<file path="config.mk">
export PLATFORM = ihp-sg13g2
export DESIGN_NAME = neuron_accum_ctrl
export DESIGN_NICKNAME = d
export VERILOG_FILES = /design/src/rtl/neuron_accum_ctrl.sv
export SDC_FILE = /design/constraint.sdc
export NUM_CORES = 1
export LEC_CHECK = 0
export ABC_AREA = 1
export BUFFER_PORTS_ARGS = -buffer_cell sg13g2_buf_1
export CORE_MARGIN = 20
export CORE_UTILIZATION = 49
export DETAILED_ROUTE_END_ITERATION = 8
export GPL_ROUTABILITY_DRIVEN = 0
export PLACE_DENSITY_LB_ADDON = 0.05
export SLEW_MARGIN = 40
export SYNTH_ARGS = -nofsm -noshare
export SYNTH_HDL_FRONTEND = slang
export SYNTH_SLANG_ARGS = --single-unit
</file>
<file path="constraint.sdc">
create_clock -name clk -period 1.7 [get_ports clk]
set_input_delay 0.085 -clock clk [delete_from_list [all_inputs] [get_ports clk]]
set_output_delay 0.085 -clock clk [all_outputs]
set_load 0.01 [all_outputs]
</file>
<file path="src/rtl/neuron_accum_ctrl.sv">
// Accumulation sequencer for one neuron: bias plus N_INPUTS signed products through a shared
// external adder, with 17-bit saturation of every partial sum and a valid/ready result port.
module neuron_accum_ctrl #(
   parameter int unsigned N_INPUTS = 16,
   parameter int unsigned CNT_W    = 5
) (
   input  logic        clk,
   input  logic        rst,
   input  logic        start,
   input  logic [16:0] bias,
   input  logic        in_valid,
   output logic        in_ready,
   input  logic [16:0] in_data,
   output logic [16:0] add_a,
   output logic [16:0] add_b,
   input  logic [17:0] add_s,
   output logic        out_valid,
   input  logic        out_ready,
   output logic [16:0] out_data,
   output logic        busy,
   output logic        sat_flag
);

   typedef enum logic [1:0] {StIdle, StAccum, StDone} state_e;

   localparam logic [CNT_W-1:0] LastCnt = CNT_W'(N_INPUTS - 1);

   state_e           state_q, state_d;
   logic [16:0]      acc_q, acc_d;
   logic [CNT_W-1:0] cnt_q, cnt_d;
   logic             sat_q, sat_d;

   logic        sat_event;
   logic [16:0] sat_val;

   // An 18-bit sum fits in 17 bits only when its top two bits agree.
   always_comb begin
      sat_event = add_s[17] ^ add_s[16];
      if (sat_event) begin
         sat_val = add_s[17] ? 17'h10000 : 17'h0FFFF;
      end else begin
         sat_val = add_s[16:0];
      end
   end

   always_comb begin
      state_d   = state_q;
      acc_d     = acc_q;
      cnt_d     = cnt_q;
      sat_d     = sat_q;
      in_ready  = 1'b0;
      out_valid = 1'b0;
      busy      = 1'b0;
      unique case (state_q)
         StIdle: begin
            if (start) begin
               acc_d   = bias;
               cnt_d   = '0;
               sat_d   = 1'b0;
               state_d = StAccum;
            end
         end
         StAccum: begin
            busy     = 1'b1;
            in_ready = 1'b1;
            if (in_valid) begin
               acc_d = sat_val;
               cnt_d = cnt_q + CNT_W'(1);
               sat_d = sat_q | sat_event;
               if (cnt_q == LastCnt) begin
                  state_d = StDone;
               end
            end
         end
         StDone: begin
            busy      = 1'b1;
            out_valid = 1'b1;
            if (out_ready) begin
               state_d = StIdle;
            end
         end
         default: state_d = StIdle;
      endcase
   end

   always_ff @(posedge clk) begin
      if (rst) begin
         state_q <= StIdle;
         acc_q   <= '0;
         cnt_q   <= '0;
         sat_q   <= 1'b0;
      end else begin
         state_q <= state_d;
         acc_q   <= acc_d;
         cnt_q   <= cnt_d;
         sat_q   <= sat_d;
      end
   end

   assign add_a    = acc_q;
   assign add_b    = in_data;
   assign out_data = acc_q;
   assign sat_flag = sat_q;

endmodule
</file>
==> reports/qor.csv, run 1 <==
stage,metric,value,unit
timing,setup_violations,0,
timing,finClkSkew,0.00442,ns
clock_tree,cts_setup_buffers,0,
floorplan,die_height,118,um
floorplan,io_pins,112,
power,p_leak,135,nW
critical_path,worstSetupEndpointType,flop,
timing,drv_fanout,0,
global_routing,grtUsagemetal4,0.00102,
floorplan,num_rows,19,
critical_path,critPathTopFamily,simple AND/OR/NAND/NOR gates,
critical_path,crit_arrival,1.38,ns
clock_tree,cts_hold_buffers,0,
global_routing,grt_pass1_vias,1636,
critical_path,cp_slowest_cell,dfrbpq_1,
global_routing,use_metal2,0.168,
floorplan,die_area,13900,sq um
power,cellPowerDensity,484,nW/um^2
power,intPower,0.00122,W
final_layout,fin_util,0.632,
yosys,ys_warn_count,1,
final_layout,regArea,1220,sq um
timing,fin_tns_setup,0,ns
route,drt-total-wl,6410,um
global_routing,grt_first_pass_wirelength,10300,um
floorplan,start_util,0.533,
global_routing,grtUsageTotal,0.0668,
yosys,yosysUniqueCellTypes,23,
global_routing,grt_start_max_net_pins,9,
timing,maxSlewViolCount,0,
placed_design,post-dp-hpwl,5430,um
timing,relSlewSlack,0.908,
critical_path,cpPeakStageDelay,0.29,ns
clock_tree,cts_tree,built,
power,switchingPower,0.000484,W
final_layout,fin_cells,314,
yosys,syn_area_per_cell,12.7,sq um
route,ant_nets,0,
route,viasPerCell,4.85,
yosys,yosysTopAreaCellShare,0.411,
yosys,syn_area,2980,sq um
placed_design,dp_cells,306,
flow_run,cap_violations,0,
yosys,synthTopCellsByArea,"dfrbpq_1 41%, nor2_1 11%, nand2_1 9.3%",
power,power,0.00171,W
clock_tree,cts_max_level,2,
min_path,hold_class,in -> reg,
power,vdd_drop_max,3380,uV
route,dr.pass1.iters,4,
critical_path,critPathRequiredTime,1.78,ns
yosys,yosysSeqAreaShare,0.411,
route,drtIter0Drc,61,
status,status,finished clean,
timing,finalCritPeriodShare,0.766,
critical_path,worst-setup-path-type,reg -> reg,
floorplan,coreArea,5580,sq um
route,post_drt_wl_per_cell,20.4,um
final_layout,drive_gt1_frac,0.0796,
floorplan,tap_cells,0,
floorplan,die_width,118,um
power,pwr-share-clk,0.140,
critical_path,path_buf_inv,2,
placed_design,numPortBuffers,77,
critical_path,path_common_cell,nor2_1,
final_layout,fill_cells,347,
clock_tree,clockBufferDepth,2,
clock_tree,root_buffer,buf_4,
final_layout,nets,370,
power,sequentialPowerShare,0.576,
timing,holdWs,0.0823,ns
timing,rsz0062_at_grt,no,
route,num_vias,1523,
final_layout,synthToLayoutAreaGrowth,18.4,%
clock_tree,clock_sinks,25,
global_routing,use_metal3,0.106,
timing,fmax,0.767,GHz
critical_path,path_cells,"nand2_2, nor2_1, nor2_1, buf_1, buf_1, nor2_1, nor2_1",
clock_tree,clk_transition_reported_paths,0.05,ns
power,combPwrFrac,0.284,
clock_tree,cts_inserted_buffers,5,
global_routing,antenna_found_initial,0,
timing,finalHoldViolations,0,
critical_path,crit_fanout,7,
critical_path,startpoint_type,flop,
final_layout,multi_input_area,1320,sq um
route,drc,0,
timing,fin_crit,1.30,ns
power,sw_frac_of_total,0.283,
yosys,ys_seq_elements,25,
yosys,postSynthCellCount,235,
global_routing,grt_remaining_overflow,0,
global_routing,grt_busiest_layer,Metal2,
yosys,synth_area_leader_cell,dfrbpq_1,
final_layout,n_antenna_cell,0,
clock_tree,postCtsResizedCells,0,
timing,worst_pin_slew,0.231,ns
clock_tree,worstSkewPairLatency,0.19,ns
-- cell type report --
class,count,share of cell area
tie cells,25,0.0514
repair buffers,89,0.183
inverters,11,0.0201
clock inverters,3,0.00463
multi-input cells,156,0.373
flip-flops and latches,25,0.347
clock buffers,5,0.0206
-- cells in the mapped netlist (all sizes together) --
cell type and n:
nand2 51, nor2 50, buf 42, dfrbpq 25, a21oi 23, o21ai 18, inv 11, nor3 4
nand2b 3, nand3 3, a22oi 1, nor2b 1, tiehi 1, xnor2 1, xor2 1
-- per-stage QoR --
stage               instance area [sq um]  worst slack (ns)
CTS                                  3530             0.398
detailed placement                   3440             0.419
global route                         3530             0.248
floorplan                            3150             0.752
finish                               3530             0.397
global placement                     3440             0.472
-- sequential cells by signal (all words and copies together), names as in the netlist --
register  cells
add_a        17
cnt_q         5
state_q       2
sat_flag      1
-- routing by layer --
metal	wire length (um)	vias up	share of wire
Metal1	-	862	-
Metal2	3560	643	0.56
Metal3	2800	18	0.44
Metal4	51	0	0.0080
Metal5	0	-	0
-- power by group through the flow --
stage	Combinational (W)	Clock, W	Sequential (W)
2_1_floorplan	0.000352	0	0.00100
3_3_place_gp	0.000493	0	0.000993
3_5_place_dp	0.000492	0	0.000997
4_1_cts	0.000495	0.000249	0.000986
5_1_grt	0.000554	0.000273	0.000994
6_report	0.000485	0.000239	0.000983
-- kinds of logic (layout without fill, tap and decap cells) --
logic type	after synthesis	after routing	synth area share
flops	25	25	0.411
buf+inv	53	108	0.145
simple gates	112	112	0.301
other cells	1	25	0.00244
xor+xnor	2	2	0.00974
compound gates	42	42	0.130
-- placed cells by master (no fill, tap or decap), drive strengths merged --
cell type / count
buf: 94
o21ai: 18
dfrbpq: 25
nand3: 3
xnor2: 1
inv: 14
nand2: 51
tiehi: 25
nor2: 50
a21oi: 23
xor2: 1
nor2b: 1
nand2b: 3
nor3: 4
a22oi: 1
-- path summary, 6_finish.rpt --
path / from / endpoint / slack (ns) / cells after the start
worst max-delay path: state_q[0] / add_a[3] / 0.40 / 7
worst min-delay path: rst / cnt_q[4] / 0.08 / 2
worst max register to register: state_q[0] / add_a[3] / 0.40 / 7
worst min register to register: sat_flag / sat_flag / 0.29 / 2
Note: power is estimated with default switching activity, not from simulation.
==> run 2: changes to the inputs <==
--- a/config.mk
+++ b/config.mk
@@ -8,7 +8,7 @@
 export ABC_AREA = 1
 export BUFFER_PORTS_ARGS = -buffer_cell sg13g2_buf_1
 export CORE_MARGIN = 20
-export CORE_UTILIZATION = 49
+export CORE_UTILIZATION = 41
 export DETAILED_ROUTE_END_ITERATION = 8
 export GPL_ROUTABILITY_DRIVEN = 0
 export PLACE_DENSITY_LB_ADDON = 0.05
==> constraint.sdc (replaced) <==
create_clock -name clk -period 1.07 [get_ports clk]
set_input_delay 0.0535 -clock clk [delete_from_list [all_inputs] [get_ports clk]]
set_output_delay 0.0535 -clock clk [all_outputs]
set_load 0.01 [all_outputs]
==> run 2 against run 1 <==
Effect of this change: hold slack worse by 0.046 ns; clock skew shrank 0.0010 ns; clock-buffer cell count unchanged; via count about the same; clock power increased by 68%; combinational power increased by 70%; power is 63% higher.
==> reports/qor.csv, run 2 (synthesized netlist as in run 1, its figures left out) <==
stage,metric,value,unit,change
route,drtIter0Drc,34,,-44%
power,sequentialPowerShare,0.561,,-0.015
global_routing,antenna_found_initial,0,,unchanged
status,status,finished clean,,
floorplan,coreArea,6740,sq um,+21%
clock_tree,clock_sinks,25,,unchanged
route,num_vias,1524,,+0.066%
floorplan,die_width,125,um,+6.2%
min_path,hold_class,in -> reg,,
timing,finalCritPeriodShare,0.913,,
final_layout,drive_gt1_frac,0.111,,+0.0315
placed_design,dp_slack,0.0680,ns,-0.351 ns
timing,maxSlewViolCount,0,,unchanged
critical_path,worstSetupEndpointType,output pin,,
clock_tree,cts_inserted_buffers,5,,unchanged
timing,worst_pin_slew,0.173,ns,-0.0580 ns
global_routing,grt_pass1_vias,1686,,+3.1%
floorplan,tap_cells,0,,unchanged
final_layout,largest_register_ffs,17,,unchanged
route,dr.pass1.iters,4,,unchanged
clock_tree,root_buffer,buf_4,,
critical_path,crit_fanout,8,,+1
clock_tree,clk_transition_reported_paths,0.05,ns,about the same
clock_tree,clockBufferDepth,2,,unchanged
critical_path,critPathRequiredTime,1.02,ns,-0.76 ns
global_routing,grt_first_pass_wirelength,10600,um,+3.1%
floorplan,die_area,15700,sq um,+13%
placed_design,numPortBuffers,77,,unchanged
flow_run,cap_violations,0,,unchanged
timing,setup_ws,0.0934,ns,-0.304 ns
critical_path,startpoint_type,flop,,
timing,relSlewSlack,0.931,,+0.0231
placed_design,post-dp-hpwl,5630,um,+3.6%
global_routing,grtUsageTotal,0.0607,,-0.00610
global_routing,grt_start_max_net_pins,9,,unchanged
final_layout,nets,380,,+2.7%
clock_tree,cts_tree,built,,
timing,fmax,1.02,GHz,
route,ant_nets,0,,unchanged
timing,fin_tns_setup,0,ns,unchanged
critical_path,worst-setup-path-type,reg -> out,,
global_routing,grtUsagemetal4,0.000600,,-0.000424
route,post_drt_wl_per_cell,20.6,um,+0.88%
final_layout,layout_commonest_cell,buf_1,,
power,vdd_drop_max,11300,uV,+230%
timing,rsz0062_at_grt,no,,
floorplan,die_height,125,um,+6.2%
route,viasPerCell,4.70,,-3.0%
power,sw_frac_of_total,0.286,,+0.00225
timing,fin_crit,0.977,ns,
global_routing,use_metal2,0.148,,-0.0200
timing,holdWs,0.0362,ns,-0.0460 ns
floorplan,num_rows,21,,+2
timing,finalHoldViolations,0,,unchanged
power,p_leak,199,nW,+48%
power,cellPowerDensity,769,nW/um^2,+59%
final_layout,synthToLayoutAreaGrowth,21.9,%,
power,combPwrFrac,0.295,,+0.011
global_routing,grt_busiest_layer,Metal2,,
global_routing,grt_remaining_overflow,0,,unchanged
final_layout,n_antenna_cell,0,,unchanged
power,pwr-share-clk,0.144,,+0.004
route,drc,0,,unchanged
timing,finClkSkew,0.00339,ns,-0.00103 ns
power,intPower,0.00199,W,+63%
power,switchingPower,0.000797,W,+65%
floorplan,start_util,0.442,,-0.0917
final_layout,final_cell_mix,"90 x buf_1, 47 x nor2_1, 38 x nand2_1, 25 x tiehi, 23 x dfrbpq_1",,
route,drt-total-wl,6670,um,+4.1%
timing,drv_fanout,0,,unchanged
global_routing,use_metal3,0.0998,,-0.00598
floorplan,io_pins,112,,unchanged
clock_tree,worstSkewPairLatency,0.20,ns,about the same
timing,setup_violations,0,,unchanged
critical_path,crit_arrival,0.92,ns,-0.46 ns
clock_tree,cts_max_level,2,,unchanged
run 2: cell types whose count changed in the layout (fill, tap and decap cells not counted):
cell,delta
dfrbpq_1,-2
buf_2,+7
buf_1,+1
dfrbpq_2,+2
buf_4,+2
run 2: timing repair:
item                       CTS  global route
gates resized for setup      2             1
setup endpoints to repair    1             3
hold buffers                 0             0
pin swaps                    0             1
setup buffers                0             5
run 2: per-layer routing:
metal / wire length [um] / up-vias / share of wire
Metal1: - / 881 / -
Metal2: 3650 / 623 / 0.55
Metal3: 2980 / 20 / 0.45
Metal4: 34 / 0 / 0.0051
Metal5: 0 / - / 0
run 2: final cells by class:
type	count	area [sq um]
Timing Repair Buffer	99	746
Fill cell	445	3110
Multi-Input combinational cell	156	1320
Clock buffer	5	72.6
Clock inverter	3	16.3
Inverter	11	70.8
Sequential cell	25	1230
Tie cell	25	181
run 2: final timing paths:
kind	startpoint	end	slack, ns	cells after the start
setup reg to reg	state_q[0]	add_a[14]	0.12	7
setup / recovery	state_q[0]	busy	0.09	5
hold reg to reg	sat_flag	sat_flag	0.29	2
hold / removal	rst	add_a[16]	0.04	2
run 2: power groups by stage:
stage	sequential, W	clock, W	combinational (W)
2_1_floorplan	0.00159	0	0.000559
3_3_place_gp	0.00158	0	0.000827
3_5_place_dp	0.00158	0	0.000822
4_1_cts	0.00157	0.000419	0.000826
5_1_grt	0.00158	0.000446	0.000950
6_report	0.00156	0.000401	0.000824
run 2: stage by stage:
step                utilization  power [W]  area (sq um)  std cells
finish                    0.538    0.00279          3630        324
global route              0.538    0.00298          3630        324
CTS                       0.533    0.00281          3590        319
detailed placement        0.519    0.00241          3500        311
global placement          0.519    0.00240          3500        311
floorplan                     -    0.00215          3150        259
run 2: worst max-delay path: stages, from the launching register on:
cell and delay, ns:
dfrbpq_2 0.25, nand2_2 0.11, buf_2 0.14, buf_1 0.10, nand2b_1 0.04, buf_1 0.09
==> run 3: changes to the inputs <==
--- a/config.mk
+++ b/config.mk
@@ -8,9 +8,10 @@
 export ABC_AREA = 1
 export BUFFER_PORTS_ARGS = -buffer_cell sg13g2_buf_1
 export CORE_MARGIN = 20
-export CORE_UTILIZATION = 41
+export CORE_UTILIZATION = 46
 export DETAILED_ROUTE_END_ITERATION = 8
 export GPL_ROUTABILITY_DRIVEN = 0
+export HOLD_SLACK_MARGIN = 0.06
 export PLACE_DENSITY_LB_ADDON = 0.05
 export SLEW_MARGIN = 40
 export SYNTH_ARGS = -nofsm -noshare
==> constraint.sdc (replaced) <==
create_clock -name clk -period 1 [get_ports clk]
set_input_delay 0.05 -clock clk [delete_from_list [all_inputs] [get_ports clk]]
set_output_delay 0.05 -clock clk [all_outputs]
set_load 0.01 [all_outputs]
==> run 3 against run 2 <==
Effect of this change: clock skew is essentially flat; power up 11%; register-to-register slack got worse by 0.07 ns; sequential power is 7% higher; non-clock buffer count up 4; wire length down 0.24%; global-route usage rose by 0.45 points; clock power up 5.2%; critical path type is now reg -> reg; critical endpoint is now add_a[8]; largest power group unchanged.
==> reports/qor.csv, run 3 (synthesized netlist as in run 1, its figures left out) <==
stage,metric,value,unit,change
status,status,finished clean,,
timing,setup_ws,0.0495,ns,-0.0440 ns
route,drc,0,,unchanged
clock_tree,clock_sinks,25,,unchanged
global_routing,grt_remaining_overflow,0,,unchanged
power,cellPowerDensity,818,nW/um^2,+6.4%
global_routing,grtUsagemetal4,0.00167,,+0.00107
placed_design,post-dp-hpwl,5540,um,-1.7%
clock_tree,cts_tree,built,,
timing,relSlewSlack,0.936,,+0.00538
timing,holdWs,0.0977,ns,+0.0615 ns
timing,worst_pin_slew,0.160,ns,-0.0135 ns
route,dr.pass1.iters,4,,unchanged
floorplan,tap_cells,0,,unchanged
flow_run,cap_violations,0,,unchanged
timing,finClkSkew,0.00300,ns,-0.000394 ns
min_path,hold_class,in -> reg,,
route,post_drt_wl_per_cell,20.3,um,-1.5%
global_routing,grtUsageTotal,0.0652,,+0.00455
clock_tree,cts_inserted_buffers,5,,unchanged
global_routing,use_metal2,0.171,,+0.0232
timing,maxSlewViolCount,0,,unchanged
critical_path,crit_arrival,1.02,ns,+0.10 ns
route,num_vias,1572,,+3.1%
route,drtIter0Drc,58,,+71%
floorplan,num_rows,20,,-4.8%
critical_path,critPathRequiredTime,1.07,ns,+0.05 ns
global_routing,grt_first_pass_wirelength,10300,um,-3.2%
final_layout,nets,384,,+1.1%
power,vdd_drop_max,7540,uV,-33%
final_layout,synthToLayoutAreaGrowth,26.7,%,
final_layout,largest_register_ffs,17,,unchanged
timing,drv_fanout,0,,unchanged
critical_path,worstSetupEndpointType,flop,,
clock_tree,clk_transition_reported_paths,0.05,ns,about the same
global_routing,grt_pass1_vias,1640,,-2.7%
clock_tree,worstSkewPairLatency,0.20,ns,about the same
route,ant_nets,0,,unchanged
route,drt-total-wl,6650,um,-0.24%
floorplan,start_util,0.492,,+0.0499
global_routing,use_metal3,0.0974,,-0.00236
floorplan,io_pins,112,,unchanged
final_layout,drive_gt1_frac,0.146,,+0.0352
clock_tree,cts_max_level,2,,unchanged
global_routing,grt_busiest_layer,Metal2,,
power,power,0.00309,W,+11%
critical_path,worst-setup-path-type,reg -> reg,,
floorplan,coreArea,6060,sq um,-10%
final_layout,n_antenna_cell,0,,unchanged
placed_design,dp_slack,0.0202,ns,-0.0477 ns
floorplan,die_height,120,um,-3.8%
critical_path,crit_fanout,6,,-2
clock_tree,root_buffer,buf_4,,
global_routing,antenna_found_initial,0,,unchanged
floorplan,die_area,14500,sq um,-7.5%
route,viasPerCell,4.79,,+1.9%
final_layout,final_cell_mix,"86 x buf_1, 45 x nor2_1, 36 x nand2_1, 25 x tiehi, 23 x dfrbpq_1",,
global_routing,grt_start_max_net_pins,9,,unchanged
floorplan,die_width,120,um,-3.8%
power,p_leak,158,nW,-21%
timing,finalCritPeriodShare,0.951,,
critical_path,startpoint_type,flop,,
final_layout,layout_commonest_cell,buf_1,,
timing,rsz0062_at_grt,yes,,
timing,fin_crit,0.951,ns,
timing,fmax,1.05,GHz,
timing,finalHoldViolations,0,,unchanged
timing,setup_violations,0,,unchanged
placed_design,numPortBuffers,77,,unchanged
clock_tree,clockBufferDepth,2,,unchanged
## run 3: changes by cell type in the layout (fill, tap and decap cells not counted), sizes merged
cell,delta
buf,+3
dlygate4sd3,+1
## run 3: path summary, 6_finish.rpt
kind,start,end,slack (ns),cells past startpoint
max,state_q[0],add_a[8],0.05,7
min,bias[16],add_a[16],0.1,3
max reg2reg,state_q[0],add_a[8],0.05,7
min reg2reg,cnt_q[1],cnt_q[1],0.30,2
## run 3: worst max-delay path, stage by stage (launching register included)
cell and delay [ns]:
dfrbpq_2 0.23, nand2_2 0.13, a21oi_2 0.14, buf_2 0.13, nand2_1 0.05, nand2_1 0.04
nor2_1 0.04, nor2_1 0.06
## run 3: area by class of cell
type	count	area (sq um)
flip-flops and latches	25	1230
multi-input cells	156	1340
clock buffers	5	72.6
inverters	11	70.8
clock inverters	3	16.3
tie cells	25	181
fillers	354	2290
repair buffers	103	869
## run 3: where the power goes
part / total, W / switching [W] / internal, W
clock network: 0.000422 / 0.000228 / 0.000194
logic: 0.000999 / 0.000558 / 0.000441
registers: 0.00167 / 0.0000848 / 0.00158
## run 3: what timing repair did
item | in CTS | in global routing
hold buffers | 1 | 0
pin swaps | 0 | 1
endpoints found under the hold margin | 3 | 0
setup endpoints to repair | 1 | 20
resized for setup | 2 | 20
setup buffers | 0 | 4
## run 3: stage by stage
stage	util	instances	cell area, sq um	setup TNS, ns
after floorplan	-	259	3150	0
after global placement	0.587	315	3560	0
after detailed placement	0.587	315	3560	0
after CTS	0.605	324	3670	0
after global routing	0.623	328	3770	-0.118
final	0.623	328	3770	0
## run 3: per-layer routing
| layer | vias to the layer above | wire length (um) |
|---|---|---|
| Metal1 | 888 | - |
| Metal2 | 660 | 3710 |
| Metal3 | 24 | 2840 |
| Metal4 | 0 | 98 |
| Metal5 | - | 0 |
